==> config.mk <==
export PLATFORM = asap7
export DESIGN_NAME = rst_seq_ctrl
export DESIGN_NICKNAME = d
export VERILOG_FILES = /design/src/rtl/rst_seq_ctrl.sv
export SDC_FILE = /design/constraint.sdc
export NUM_CORES = 1
export LEC_CHECK = 0
export ABC_AREA = 1
export BUFFER_PORTS_ARGS = -buffer_cell BUFx2_ASAP7_75t_R
export CAP_MARGIN = 20
export CORE_UTILIZATION = 50
export CORNER = TC
export DETAILED_ROUTE_END_ITERATION = 12
export PLACE_DENSITY = 0.81
export SETUP_SLACK_MARGIN = 30.0
export SLEW_MARGIN = 10
export SYNTH_ARGS = -nofsm -noshare
export SYNTH_HDL_FRONTEND = slang
export SYNTH_SLANG_ARGS = --single-unit
==> constraint.sdc <==
# times in ps, capacitances in fF
create_clock -name clk_tb -period 430 [get_ports clk_tb]
set_input_delay 21.5 -clock clk_tb [delete_from_list [all_inputs] [get_ports clk_tb]]
set_output_delay 21.5 -clock clk_tb [all_outputs]
set_load 5 [all_outputs]
==> src/rtl/rst_seq_ctrl.sv <==
// rst_seq_ctrl: releases reset domains in order after a synchronised reset release, then runs an init handshake with a timeout.
`timescale 1ns/1ps
module rst_seq_ctrl #(
  parameter int NUM_STAGES   = 4,
  parameter int STAGE_GAP    = 8,
  parameter int SYNC_STAGES  = 2,
  parameter int INIT_TIMEOUT = 1024
) (
  input  logic                  clk_tb,
  input  logic                  rst,
  input  logic                  sw_rst_req,
  input  logic                  init_ack,
  output logic [NUM_STAGES-1:0] rst_out_n,
  output logic                  init_req,
  output logic                  rst_done,
  output logic                  init_timeout,
  output logic [2:0]            seq_state
);
  localparam int MAXC = STAGE_GAP > INIT_TIMEOUT ? STAGE_GAP : INIT_TIMEOUT;
  localparam int CW = $clog2(MAXC) + 1;
  localparam logic [CW-1:0] GAP_END = CW'(STAGE_GAP - 1);
  localparam logic [CW-1:0] TO_END = CW'(INIT_TIMEOUT - 1);
  typedef enum logic [2:0] {RST = 3'd0, SEQ = 3'd1, INIT = 3'd2, DONE = 3'd3, ERR = 3'd4, HOLD = 3'd5} state_t;
  state_t state;
  logic [CW-1:0] cnt;
  logic [SYNC_STAGES-1:0] sync;
  logic sw_ok;
  assign sw_ok = sw_rst_req && (state == SEQ || state == INIT || state == DONE || state == ERR);
  assign seq_state = state;
  always_ff @(posedge clk_tb or negedge rst) begin
    if (!rst) begin
      state        <= RST;
      cnt          <= '0;
      sync         <= '0;
      rst_out_n    <= '0;
      init_req     <= 1'b0;
      rst_done     <= 1'b0;
      init_timeout <= 1'b0;
    end else begin
      sync <= {sync[SYNC_STAGES-2:0], 1'b1};
      if (sw_ok) begin
        state        <= HOLD;
        cnt          <= '0;
        rst_out_n    <= '0;
        init_req     <= 1'b0;
        rst_done     <= 1'b0;
        init_timeout <= 1'b0;
      end else begin
        case (state)
          RST: if (sync[SYNC_STAGES-1]) begin
            state     <= SEQ;
            rst_out_n <= NUM_STAGES'(1);
            cnt       <= '0;
          end
          HOLD: if (cnt == GAP_END) begin
            state     <= SEQ;
            rst_out_n <= NUM_STAGES'(1);
            cnt       <= '0;
          end else cnt <= cnt + 1'b1;
          // once the top domain is out, one more full gap elapses before init starts
          SEQ: if (cnt == GAP_END) begin
            cnt <= '0;
            if (rst_out_n[NUM_STAGES-1]) begin
              state    <= INIT;
              init_req <= 1'b1;
            end else rst_out_n <= (rst_out_n << 1) | NUM_STAGES'(1);
          end else cnt <= cnt + 1'b1;
          INIT: if (init_ack) begin
            state    <= DONE;
            init_req <= 1'b0;
            rst_done <= 1'b1;
            cnt      <= '0;
          end else if (cnt == TO_END) begin
            state        <= ERR;
            init_req     <= 1'b0;
            init_timeout <= 1'b1;
            cnt          <= '0;
          end else cnt <= cnt + 1'b1;
          default: ;
        endcase
      end
    end
  end
endmodule

# Word-level counts from Yosys, hierarchy flattened

Index checks and enable logic that the tools add are counted.

Bits of input ports: 4
Output and inout bits: 10
Flip-flop bits (word level): 23
Word-level logic and storage cells: 76

Reductions and logical operators: 20
Muxes and demuxes: 33
$add $sub $neg: 1
Equal/unequal tests: 14

Operators by type and width:

| kind                    | count |
|---|---|
| $mux W11                | 5 |
| $pmux W11 S3            | 1 |
| $mux W3                 | 7 |
| $mux W4                 | 5 |
| $mux W1                 | 12 |
| $ne A3 B3 Y1 const B    | 4 |
| $pmux W3 S4             | 1 |
| $pmux W4 S3             | 1 |
| $add A11 B1 Y11 const B | 1 |
| $eq A11 B10 Y1 const B  | 1 |
| $eq A11 B3 Y1 const B   | 1 |
| $reduce_and A4 Y1       | 2 |
| $reduce_bool A4 Y1      | 2 |
| $eq A3 B2 Y1 const B    | 2 |
| $eq A3 B3 Y1 const B    | 2 |
| $reduce_and A6 Y1       | 1 |
| $reduce_bool A2 Y1      | 3 |
| $reduce_and A5 Y1       | 1 |
| $reduce_bool A5 Y1      | 1 |
| $ne A4 B3 Y1 const B    | 1 |
| $reduce_and A2 Y1       | 2 |
| $eq A3 B1 Y1 const B    | 1 |
| $logic_not A3 Y1        | 1 |
| $logic_or A1 B1 Y1      | 3 |
| other kinds (7)         | 7 |

# Depth between registers and ports, before layout

Gate-level depths: netlist of run 1.

Word-level depth: 7
Mapped depth: 10
Gate-level depth less buffers: 10

# Worst setup path before layout of run 1

Ideal clock, no wire load.

Kind: register -> register
Start point: reg state[1], in the netlist seq_state[1]
End point: reg cnt[0]
Path slack: 134.6 ps
Cell stages (with the launch flop): 8
Path buffers: 1
Data required time: 401.3 ps
Library setup time: 28.7 ps
Data arrival time: 266.8 ps
Period minus slack after synthesis: 295.4 ps
Path through: DFFASRHQNx1 INVx3 AO21x2 OAI21x1 OAI21x1 BUFx4f XNOR2x2 NOR2x1

Word-level cells in the longest chain between the ends: 7
Elaborated cells on any way between the ends: 16
Those cells by class: 6 x eq/ne; 2 x mux; 8 x reduce/logical

Ends and longest elaborated chain:

| what                                                                | line   | text |
|---|---|---|
| from (decl)                                                         | 24     | `state_t state;` |
| from (signal assigned)                                              | 32     | `state <= RST;` |
| from (signal assigned)                                              | 42     | `state <= HOLD;` |
| from (signal assigned)                                              | 51     | `state <= SEQ;` |
| $eq A3 B1 Y1 / $eq A3 B2 Y1 (equally long branches)                 | 28, 49 |  |
| $logic_or A1 B1 Y1 (3 in a row)                                     | 28     | `assign sw_ok = sw_rst_req && (state == SEQ \|\| state == INIT \|\| state == DONE \|\| state == ERR);` |
| $logic_and A1 B1 Y1                                                 | 28     |  |
| $ne A3 B3 Y1 (no line) / $reduce_bool A4 Y1 (equally long branches) | n/a    |  |
| $reduce_and A2 Y1 (no line)                                         | n/a    |  |
| to (signal assigned)                                                | 59     | `end else cnt <= cnt + 1'b1;` |
| to (signal assigned)                                                | 67     | `end else cnt <= cnt + 1'b1;` |
| to (signal assigned)                                                | 78     | `end else cnt <= cnt + 1'b1;` |
| to (decl)                                                           | 25     | `logic [CW-1:0] cnt;` |

Several ways; a longest one is shown, not always the timed one.
A chain may end at the register's enable or synchronous reset.

# Worst setup path in the final report of run 1

Start point: reg state[2], in the netlist seq_state[2]
End point: reg cnt[7]

The elaborated chain is that of the path after synthesis.

==> flow_summary.json, run 1 <==
{
  "grt_pass1_wl_um": 676,
  "peakVddDrop_mv": 3.23,
  "ys_ff_latch": 23,
  "timing.hold.ws_ps": 9.84,
  "drt_wl_total_um": 403,
  "critPathLaunchType": "flip-flop",
  "wl_m3_um": 213,
  "dieArea_um2": 82.8,
  "grt.overflow.total": 0,
  "drtIter0Drc": 35,
  "insertion_delay_ps": 49,
  "worst_slew_pin_slew_ps": 102,
  "cts.sinks": 23,
  "initial_core_util_pct": 50.8,
  "io_buffers": 13,
  "cp_max_fo": 8,
  "end_kind": "flip-flop",
  "rows": 26,
  "synthFlopType": "DFFASRHQNx1",
  "syn_area_per_cell_um2": 0.127,
  "power-per-cell-area_nw_per_um2": 11800,
  "cts_tree": "built",
  "worst_slack_ps": 94.6,
  "postCtsHoldBufs": 2,
  "comb_power_share_pct": 66.7,
  "switching_share_pct": 56.1,
  "finalHoldViolCount": 0,
  "grt_use_total_pct": 6.56,
  "critPathTopFamily": "flip-flops",
  "cp_slowest_stage_delay_ps": 105,
  "relSlewSlack_pct": 68.3,
  "drt-m2-wl_um": 156,
  "synth_seq_area_share_pct": 34.6,
  "fin_worst_skew_ps": 4.63,
  "finalPower_uw": 340,
  "maxUsedRoutingLayer": "M5",
  "clkPwrFrac_pct": 8.4,
  "critPathBufInv": 1,
  "drt_pass1_iterations": 2,
  "crit_required_ps": 460,
  "synth_top_area_cell": "DFFASRHQNx1",
  "ant_nets": 0,
  "critPathSlowestCell": "DFFASRHQNx1",
  "placed_cells": 285,
  "yosys_warnings": 1,
  "slew_violations": 0,
  "cts_resized": 0,
  "async_reset_ff_share_pct": 100,
  "synth_area_um2": 25.2,
  "die_w_um": 9.10,
  "dp_slack_ps": 100,
  "rsz0062_at_grt": "no",
  "nets": 244,
  "synth.top_cell.area_share_pct": 34.6,
  "postPlaceCellArea_um2": 28.2,
  "synth_cells": 199,
  "dieHeight_um": 9.10,
  "p_leak_nw": 19.4,
  "clk_pin_slew_worst_paths_ps": 39,
  "reg2reg_slack_ps": 95,
  "setup_viol": 0,
  "drive_above_1_share_pct": 19.2,
  "dp_hpwl_um": 337,
  "period_share_pct": 78.0,
  "antenna_cells": 0,
  "place_congestion": 0.489,
  "grt_max_degree": 24,
  "fmax_ghz": 2.98,
  "cts_buffers": 3,
  "vias": 1651,
  "drc": 0,
  "coreArea_um2": 49.7,
  "critPathKind": "reg -> reg",
  "p_switching_uw": 190,
  "vias_per_cell": 5.67,
  "status": "finished clean",
  "fin_cells": 291,
  "setup_tns_ps": 0,
  "maxCapViolations": 0,
  "min_period_ps": 335,
  "final_area_um2": 28.7,
  "grt_pass1_vias": 1540,
  "clockBufferDepth": 2,
  "h-tree-depth": 1,
  "cts_setup_buffers": 0,
  "cts_root_buf": "BUFx2",
  "intPower_uw": 149,
  "ys_top_cells_by_area": "DFFASRHQNx1 35%, NAND2x1 11%, NOR2x1 9.7%",
  "syn_to_final_growth_pct": 13.8,
  "synthDistinctLibCells": 28,
  "pin_count": 14,
  "crit_chain": "INVx6 > NOR2x1 > NOR2x1 > AOI21x1 > AOI21x1 > NOR3x1",
  "hp-class": "in -> reg",
  "wl_per_cell_um": 1.38,
  "arrival_ps": 365,
  "pwr-share-seq_pct": 25.0,
  "ys_top_cells_by_count": "32 x INVx1, 32 x NAND2x1, 28 x NOR2x1",
  "wl_m4_um": 23,
  "utilization_pct": 57.8
}
cells in the final DEF, fill, tap and decap left out, types with 10 or more instances in the layout:
cell type | Yosys | routed
TIEHIx1 | 1 | 24
INVx1 | 32 | 32
DFFASRHQNx1 | 23 | 23
OAI21x1 | 18 | 18
AOI21x1 | 10 | 10
BUFx2 | 0 | 19
AND2x2 | 10 | 10
NAND3x1 | 10 | 10
NOR2x1 | 28 | 28
NAND2x1 | 32 | 32
flip-flops by register name, summed over array words and instances, names as in the netlist:
name          count
sync              2
cnt              11
rst_out_n         4
init_timeout      1
rst_done          1
init_req          1
seq_state         3
worst reg2reg max path, stage by stage (launching register included):
cell	delay (ps)
DFFASRHQNx1	105
INVx6	18
NOR2x1	26
NOR2x1	44
AOI21x1	53
AOI21x1	50
NOR3x1	21
kinds of logic after synthesis:
logic type / share of synthesized area, %
other: 0.174
AOI/OAI and AO/OA: 17.5
xor gates and xnor gates: 3.18
buffers and inverters: 8.85
DFF: 34.6
and+or+nand+nor: 35.7
layout make-up:
class	instances	area (um^2)
clock buffers	4	0.292
fillers	295	21.0
inverters	36	1.71
multi-input cells	136	14.2
flip-flops and latches	23	8.72
well taps	52	1.52
tie cells	24	1.05
repair buffers	16	1.18
final timing paths:
check / from / endpoint / cells after the start
worst max-delay path: seq_state[2]$_DFFE_PN0P_ / cnt[7]$_DFFE_PN0P_ / 6
worst min-delay path: init_ack / rst_done$_DFFE_PN0P_ / 3
worst max register to register: seq_state[2]$_DFFE_PN0P_ / cnt[7]$_DFFE_PN0P_ / 6
worst min register to register: sync[0]$_DFF_PN0_ / sync[1]$_DFF_PN0_ / 1
max in group asynchronous: rst / sync[0]$_DFF_PN0_ / 3
min in group asynchronous: rst / cnt[7]$_DFFE_PN0P_ / 3
power by group through the flow:
stage,clock (mW),combinational [mW],sequential (mW)
final,0.0285,0.226,0.0848
after global routing,0.0308,0.237,0.0856
after CTS,0.0292,0.227,0.0845
after detailed placement,0,0.227,0.0863
after global placement,0,0.224,0.0860
after floorplan,0,0.216,0.0783
layer usage:
layer  track usage (%)  vias to the layer above
M1                   -                      674
M2                14.2                      904
M3                14.0                       60
M4                1.54                       13
M5                1.88                        0
M6                   0                        0
M7                   0                        -
No activity file was read; power rests on OpenSTA's default activity.
==> run 2, diff against run 1 <==
clock period = 320 ps   (was 430 ps; I/O delays follow)
==> flow_summary.json, run 2 (synthesized netlist as in run 1, its figures left out) <==
{
  "cpMostUsedCell": "NOR2x1",
  "finalHoldViolCount": 0,
  "die_w_um": 9.10,
  "drt_wl_total_um": 440,
  "place_congestion": 0.491,
  "holdPathStages": 3,
  "setup_tns_ps": 0,
  "critPathSlowestCell": "DFFASRHQNx1",
  "syn_to_final_growth_pct": 26.4,
  "p_leak_nw": 24.3,
  "crit_chain": "NOR2x1 > NAND3x1 > NOR2x1 > AND2x2 > NAND2x2 > AOI21x1 > BUFx6f > NOR3x1",
  "drc": 0,
  "power-per-cell-area_nw_per_um2": 17300,
  "status": "finished clean",
  "antenna_cells": 0,
  "cts_tree": "built",
  "crit_required_ps": 356,
  "dp_hpwl_um": 336,
  "insertion_delay_ps": 50,
  "ant_nets": 0,
  "fmax_ghz": 3.51,
  "relSlewSlack_pct": 68.8,
  "nets": 272,
  "drtIter0Drc": 33,
  "grt_max_degree": 24,
  "setup_viol": 0,
  "peakVddDrop_mv": 3.63,
  "wl_m3_um": 228,
  "maxUsedRoutingLayer": "M5",
  "fin_worst_skew_ps": 5.35,
  "critPathKind": "reg -> reg",
  "pin_count": 14,
  "largest_reg_flops": 11,
  "wl_m4_um": 35,
  "clockBufferDepth": 2,
  "n_fill_cell": 269,
  "maxCapViolations": 0,
  "drive_above_1_share_pct": 30.7,
  "final_cell_mix": "32 x INVx1, 27 x NAND2x1, 25 x NOR2x1, 24 x TIEHIx1, 24 x BUFx3",
  "critPathBufInv": 1,
  "cts_root_buf": "BUFx2",
  "worst_slew_pin_slew_ps": 99.8,
  "critPathTopFamily": "simple AND/OR/NAND/NOR gates",
  "end_kind": "flip-flop",
  "grt.overflow.total": 0,
  "cts_buffers": 3,
  "finalPower_uw": 551,
  "grt_use_total_pct": 7.08,
  "rows": 26,
  "initial_core_util_pct": 50.8,
  "vias": 1791,
  "top_register": "cnt",
  "drt-m2-wl_um": 163,
  "dieHeight_um": 9.10,
  "arrival_ps": 321,
  "critPathLaunchType": "flip-flop",
  "grt_pass1_wl_um": 724,
  "cts.sinks": 23,
  "period_share_pct": 89.1,
  "cp_slowest_stage_delay_ps": 77,
  "io_buffers": 13,
  "grt_pass1_vias": 1664,
  "clk_pin_slew_worst_paths_ps": 40,
  "slew_violations": 0,
  "h-tree-depth": 1,
  "min_period_ps": 285,
  "vias_per_cell": 5.61,
  "wl_per_cell_um": 1.38,
  "reg2regPathDepth": 8,
  "rsz0062_at_grt": "yes",
  "cp_max_fo": 6,
  "worst-path-stages": 8,
  "dieArea_um2": 82.8,
  "coreArea_um2": 49.7,
  "final_common_cell": "INVx1",
  "hp-class": "in -> reg",
  "drt_pass1_iterations": 3
}
## run 2: metal layers
layer | track usage, % | vias up
M4 | 1.23 | 13
M6 | 0 | 0
M2 | 16.1 | 966
M3 | 14.3 | 82
M5 | 2.74 | 0
M1 | - | 730
M7 | 0 | -
## run 2: path summary, 6_finish.rpt
check	start	end	slack, ps
worst min register to register	sync[0]$_DFF_PN0_	sync[1]$_DFF_PN0_	47
min in group asynchronous	rst	cnt[10]$_DFFE_PN0P_	5
max in group asynchronous	rst	sync[0]$_DFF_PN0_	286
worst min-delay path	init_ack	rst_done$_DFFE_PN0P_	4
worst max-delay path	cnt[3]$_DFFE_PN0P_	cnt[7]$_DFFE_PN0P_	35
worst max register to register	cnt[3]$_DFFE_PN0P_	cnt[7]$_DFFE_PN0P_	35
## run 2: worst register-to-register path: stages (launching register included)
cell	delay (ps)
DFFASRHQNx1	77
NOR2x1	25
NAND3x1	35
NOR2x1	27
AND2x2	34
NAND2x2	20
AOI21x1	15
BUFx6f	25
NOR3x1	14
## run 2: report_power, final
group          internal (mW)  switching [mW]
logic                  0.165           0.244
registers             0.0888          0.0147
clock network         0.0128          0.0257
## run 2: area by class of cell
class                   count  area [um^2]  area share (%)
clock buffers               4        0.292           0.915
inverters                  36         1.71            5.35
multi-input cells         136         14.7            46.1
flip-flops and latches     23         8.72            27.4
well taps                  52         1.52            4.76
tie cells                  24         1.05            3.30
repair buffers             44         3.89            12.2
## run 2: stage by stage
step | std cells | util [%] | instance area [um^2] | hold slack (ps) | setup WS, ps
5_1_grt | 319 | 64.2 | 31.9 | 0.975 | 25.3
4_1_cts | 312 | 61.9 | 30.7 | 2.61 | 30.4
3_5_place_dp | 293 | 58.4 | 29.0 | 35.0 | 6.75
3_3_place_gp | 293 | 58.4 | 29.0 | 34.6 | 10.6
6_report | 319 | 64.2 | 31.9 | 4.17 | 34.9
2_1_floorplan | 222 | - | 26.3 | -5.16 | 25.4
## run 2: what timing repair did
item                                   CTS  global route
cloned                                   0             0
resized for setup                        0             8
setup buffers                           13             7
setup endpoints to repair               13            12
hold buffers                             2             0
endpoints found under the hold margin   23             0
pin swaps                                3             6
==> run 3, diff against run 2 <==
SLEW_MARGIN = default   (was 10)
clock period = 305 ps   (was 320 ps; I/O delays follow)
==> flow_summary.json, run 3 (synthesized netlist as in run 1, its figures left out) <==
{
  "arrival_ps": 310,
  "drt_wl_total_um": 439,
  "antenna_cells": 0,
  "drive_above_1_share_pct": 34.9,
  "crit_chain": "BUFx3 > AO21x2 > OAI21x1 > OAI21x1 > INVx2 > BUFx3 > AND3x1 > NOR3x1",
  "critPathKind": "reg -> reg",
  "cp_max_fo": 5,
  "utilization_pct": 66.1,
  "critPathSlowestCell": "DFFASRHQNx1",
  "grt_pass1_wl_um": 744,
  "drc": 0,
  "clockBufferDepth": 2,
  "clk_pin_slew_worst_paths_ps": 41,
  "grt_pass1_vias": 1735,
  "insertion_delay_ps": 49,
  "slew_violations": 0,
  "rsz0062_at_grt": "yes",
  "cts_buffers": 3,
  "dp_hpwl_um": 335,
  "end_kind": "flip-flop",
  "die_w_um": 9.10,
  "io_buffers": 13,
  "cts_tree": "built",
  "h-tree-depth": 1,
  "grt_max_degree": 24,
  "ant_nets": 0,
  "critPathTopFamily": "flip-flops",
  "status": "finished clean",
  "hp-class": "in -> async",
  "grt_use_total_pct": 7.20,
  "dieHeight_um": 9.10,
  "coreArea_um2": 49.7,
  "final_common_cell": "BUFx3",
  "top_register": "cnt",
  "pin_count": 14,
  "setup_viol": 0,
  "final_cell_mix": "36 x BUFx3, 30 x INVx1, 27 x NAND2x1, 24 x TIEHIx1",
  "p_leak_nw": 26.1,
  "rows": 26,
  "min_period_ps": 279,
  "fmax_ghz": 3.58,
  "cp_slowest_stage_delay_ps": 82,
  "cts_root_buf": "BUFx2",
  "place_congestion": 0.506,
  "nets": 280,
  "power-per-cell-area_nw_per_um2": 18000,
  "initial_core_util_pct": 50.8,
  "maxCapViolations": 0,
  "timing.hold.ws_ps": 2.08,
  "finalPower_uw": 591,
  "peakVddDrop_mv": 3.55,
  "critPathLaunchType": "flip-flop",
  "fin_worst_skew_ps": 4.00,
  "syn_to_final_growth_pct": 30.3,
  "drtIter0Drc": 26,
  "cts.sinks": 23,
  "grt.overflow.total": 0,
  "wl_per_cell_um": 1.34,
  "worst_slew_pin_slew_ps": 100,
  "drt_pass1_iterations": 2,
  "crit_required_ps": 336,
  "period_share_pct": 91.5,
  "vias": 1828,
  "vias_per_cell": 5.59,
  "finalHoldViolCount": 0,
  "largest_reg_flops": 11,
  "dieArea_um2": 82.8,
  "critPathBufInv": 3,
  "relSlewSlack_pct": 68.6
}
[run 3: metal layers]
layer  wire (um)  track usage (%)
M2           164             15.8
M3           235             15.3
M4            27             1.54
M5            11             2.15
M6             0                0
M7             0                0
[run 3: worst paths after layout]
kind | startpoint | endpoint | slack, ps | cells after the start
max in group asynchronous | rst | seq_state[0]$_DFFE_PN0P_ | 274 | 3
min | rst | cnt[6]$_DFFE_PN0P_ | 2 | 3
min in group clk_tb | init_ack | rst_done$_DFFE_PN0P_ | 3 | 3
max | seq_state[0]$_DFFE_PN0P_ | cnt[7]$_DFFE_PN0P_ | 26 | 8
min reg2reg | sync[0]$_DFF_PN0_ | sync[1]$_DFF_PN0_ | 45 | 1
max reg2reg | seq_state[0]$_DFFE_PN0P_ | cnt[7]$_DFFE_PN0P_ | 26 | 8
[run 3: final cells by class]
type	instances	area, um^2
clock buffers	4	0.423
fillers	260	16.8
inverters	36	1.75
multi-input cells	136	15.0
flip-flops and latches	23	8.72
well taps	52	1.52
tie cells	24	1.05
repair buffers	52	4.39
[run 3: per-stage QoR]
stage               setup TNS, ps  area (um^2)  setup WS, ps  std cells
finish                          0         32.8          25.8        327
global route                    0         32.8          16.9        327
CTS                             0         31.8          27.1        319
detailed placement         -0.522         29.3        -0.522        296
global placement                0         29.3          5.09        296
floorplan                       0         26.3          10.4        222
[run 3: worst register-to-register path, delay by kind of cell, from the launching register on]
family / cells / stage delay, ps
DFF: 1 / 82
buffers and inverters: 3 / 75
AOI/OAI and AO/OA: 3 / 70
and+or+nand+nor: 2 / 34
[run 3: timing repair]
action	in CTS	in global routing
resized for setup	9	7
setup buffers	17	8
endpoints found under the setup margin	17	17
hold buffers	2	0
hold endpoints to repair	23	0
pin swaps	10	16
[run 3: report_power, final]
group	leakage [nW]	switching (mW)	total [mW]	internal, mW
Sequential	3.54	0.0161	0.109	0.0931
Combinational	22.1	0.258	0.430	0.172
Clock	0.512	0.0280	0.0519	0.0239
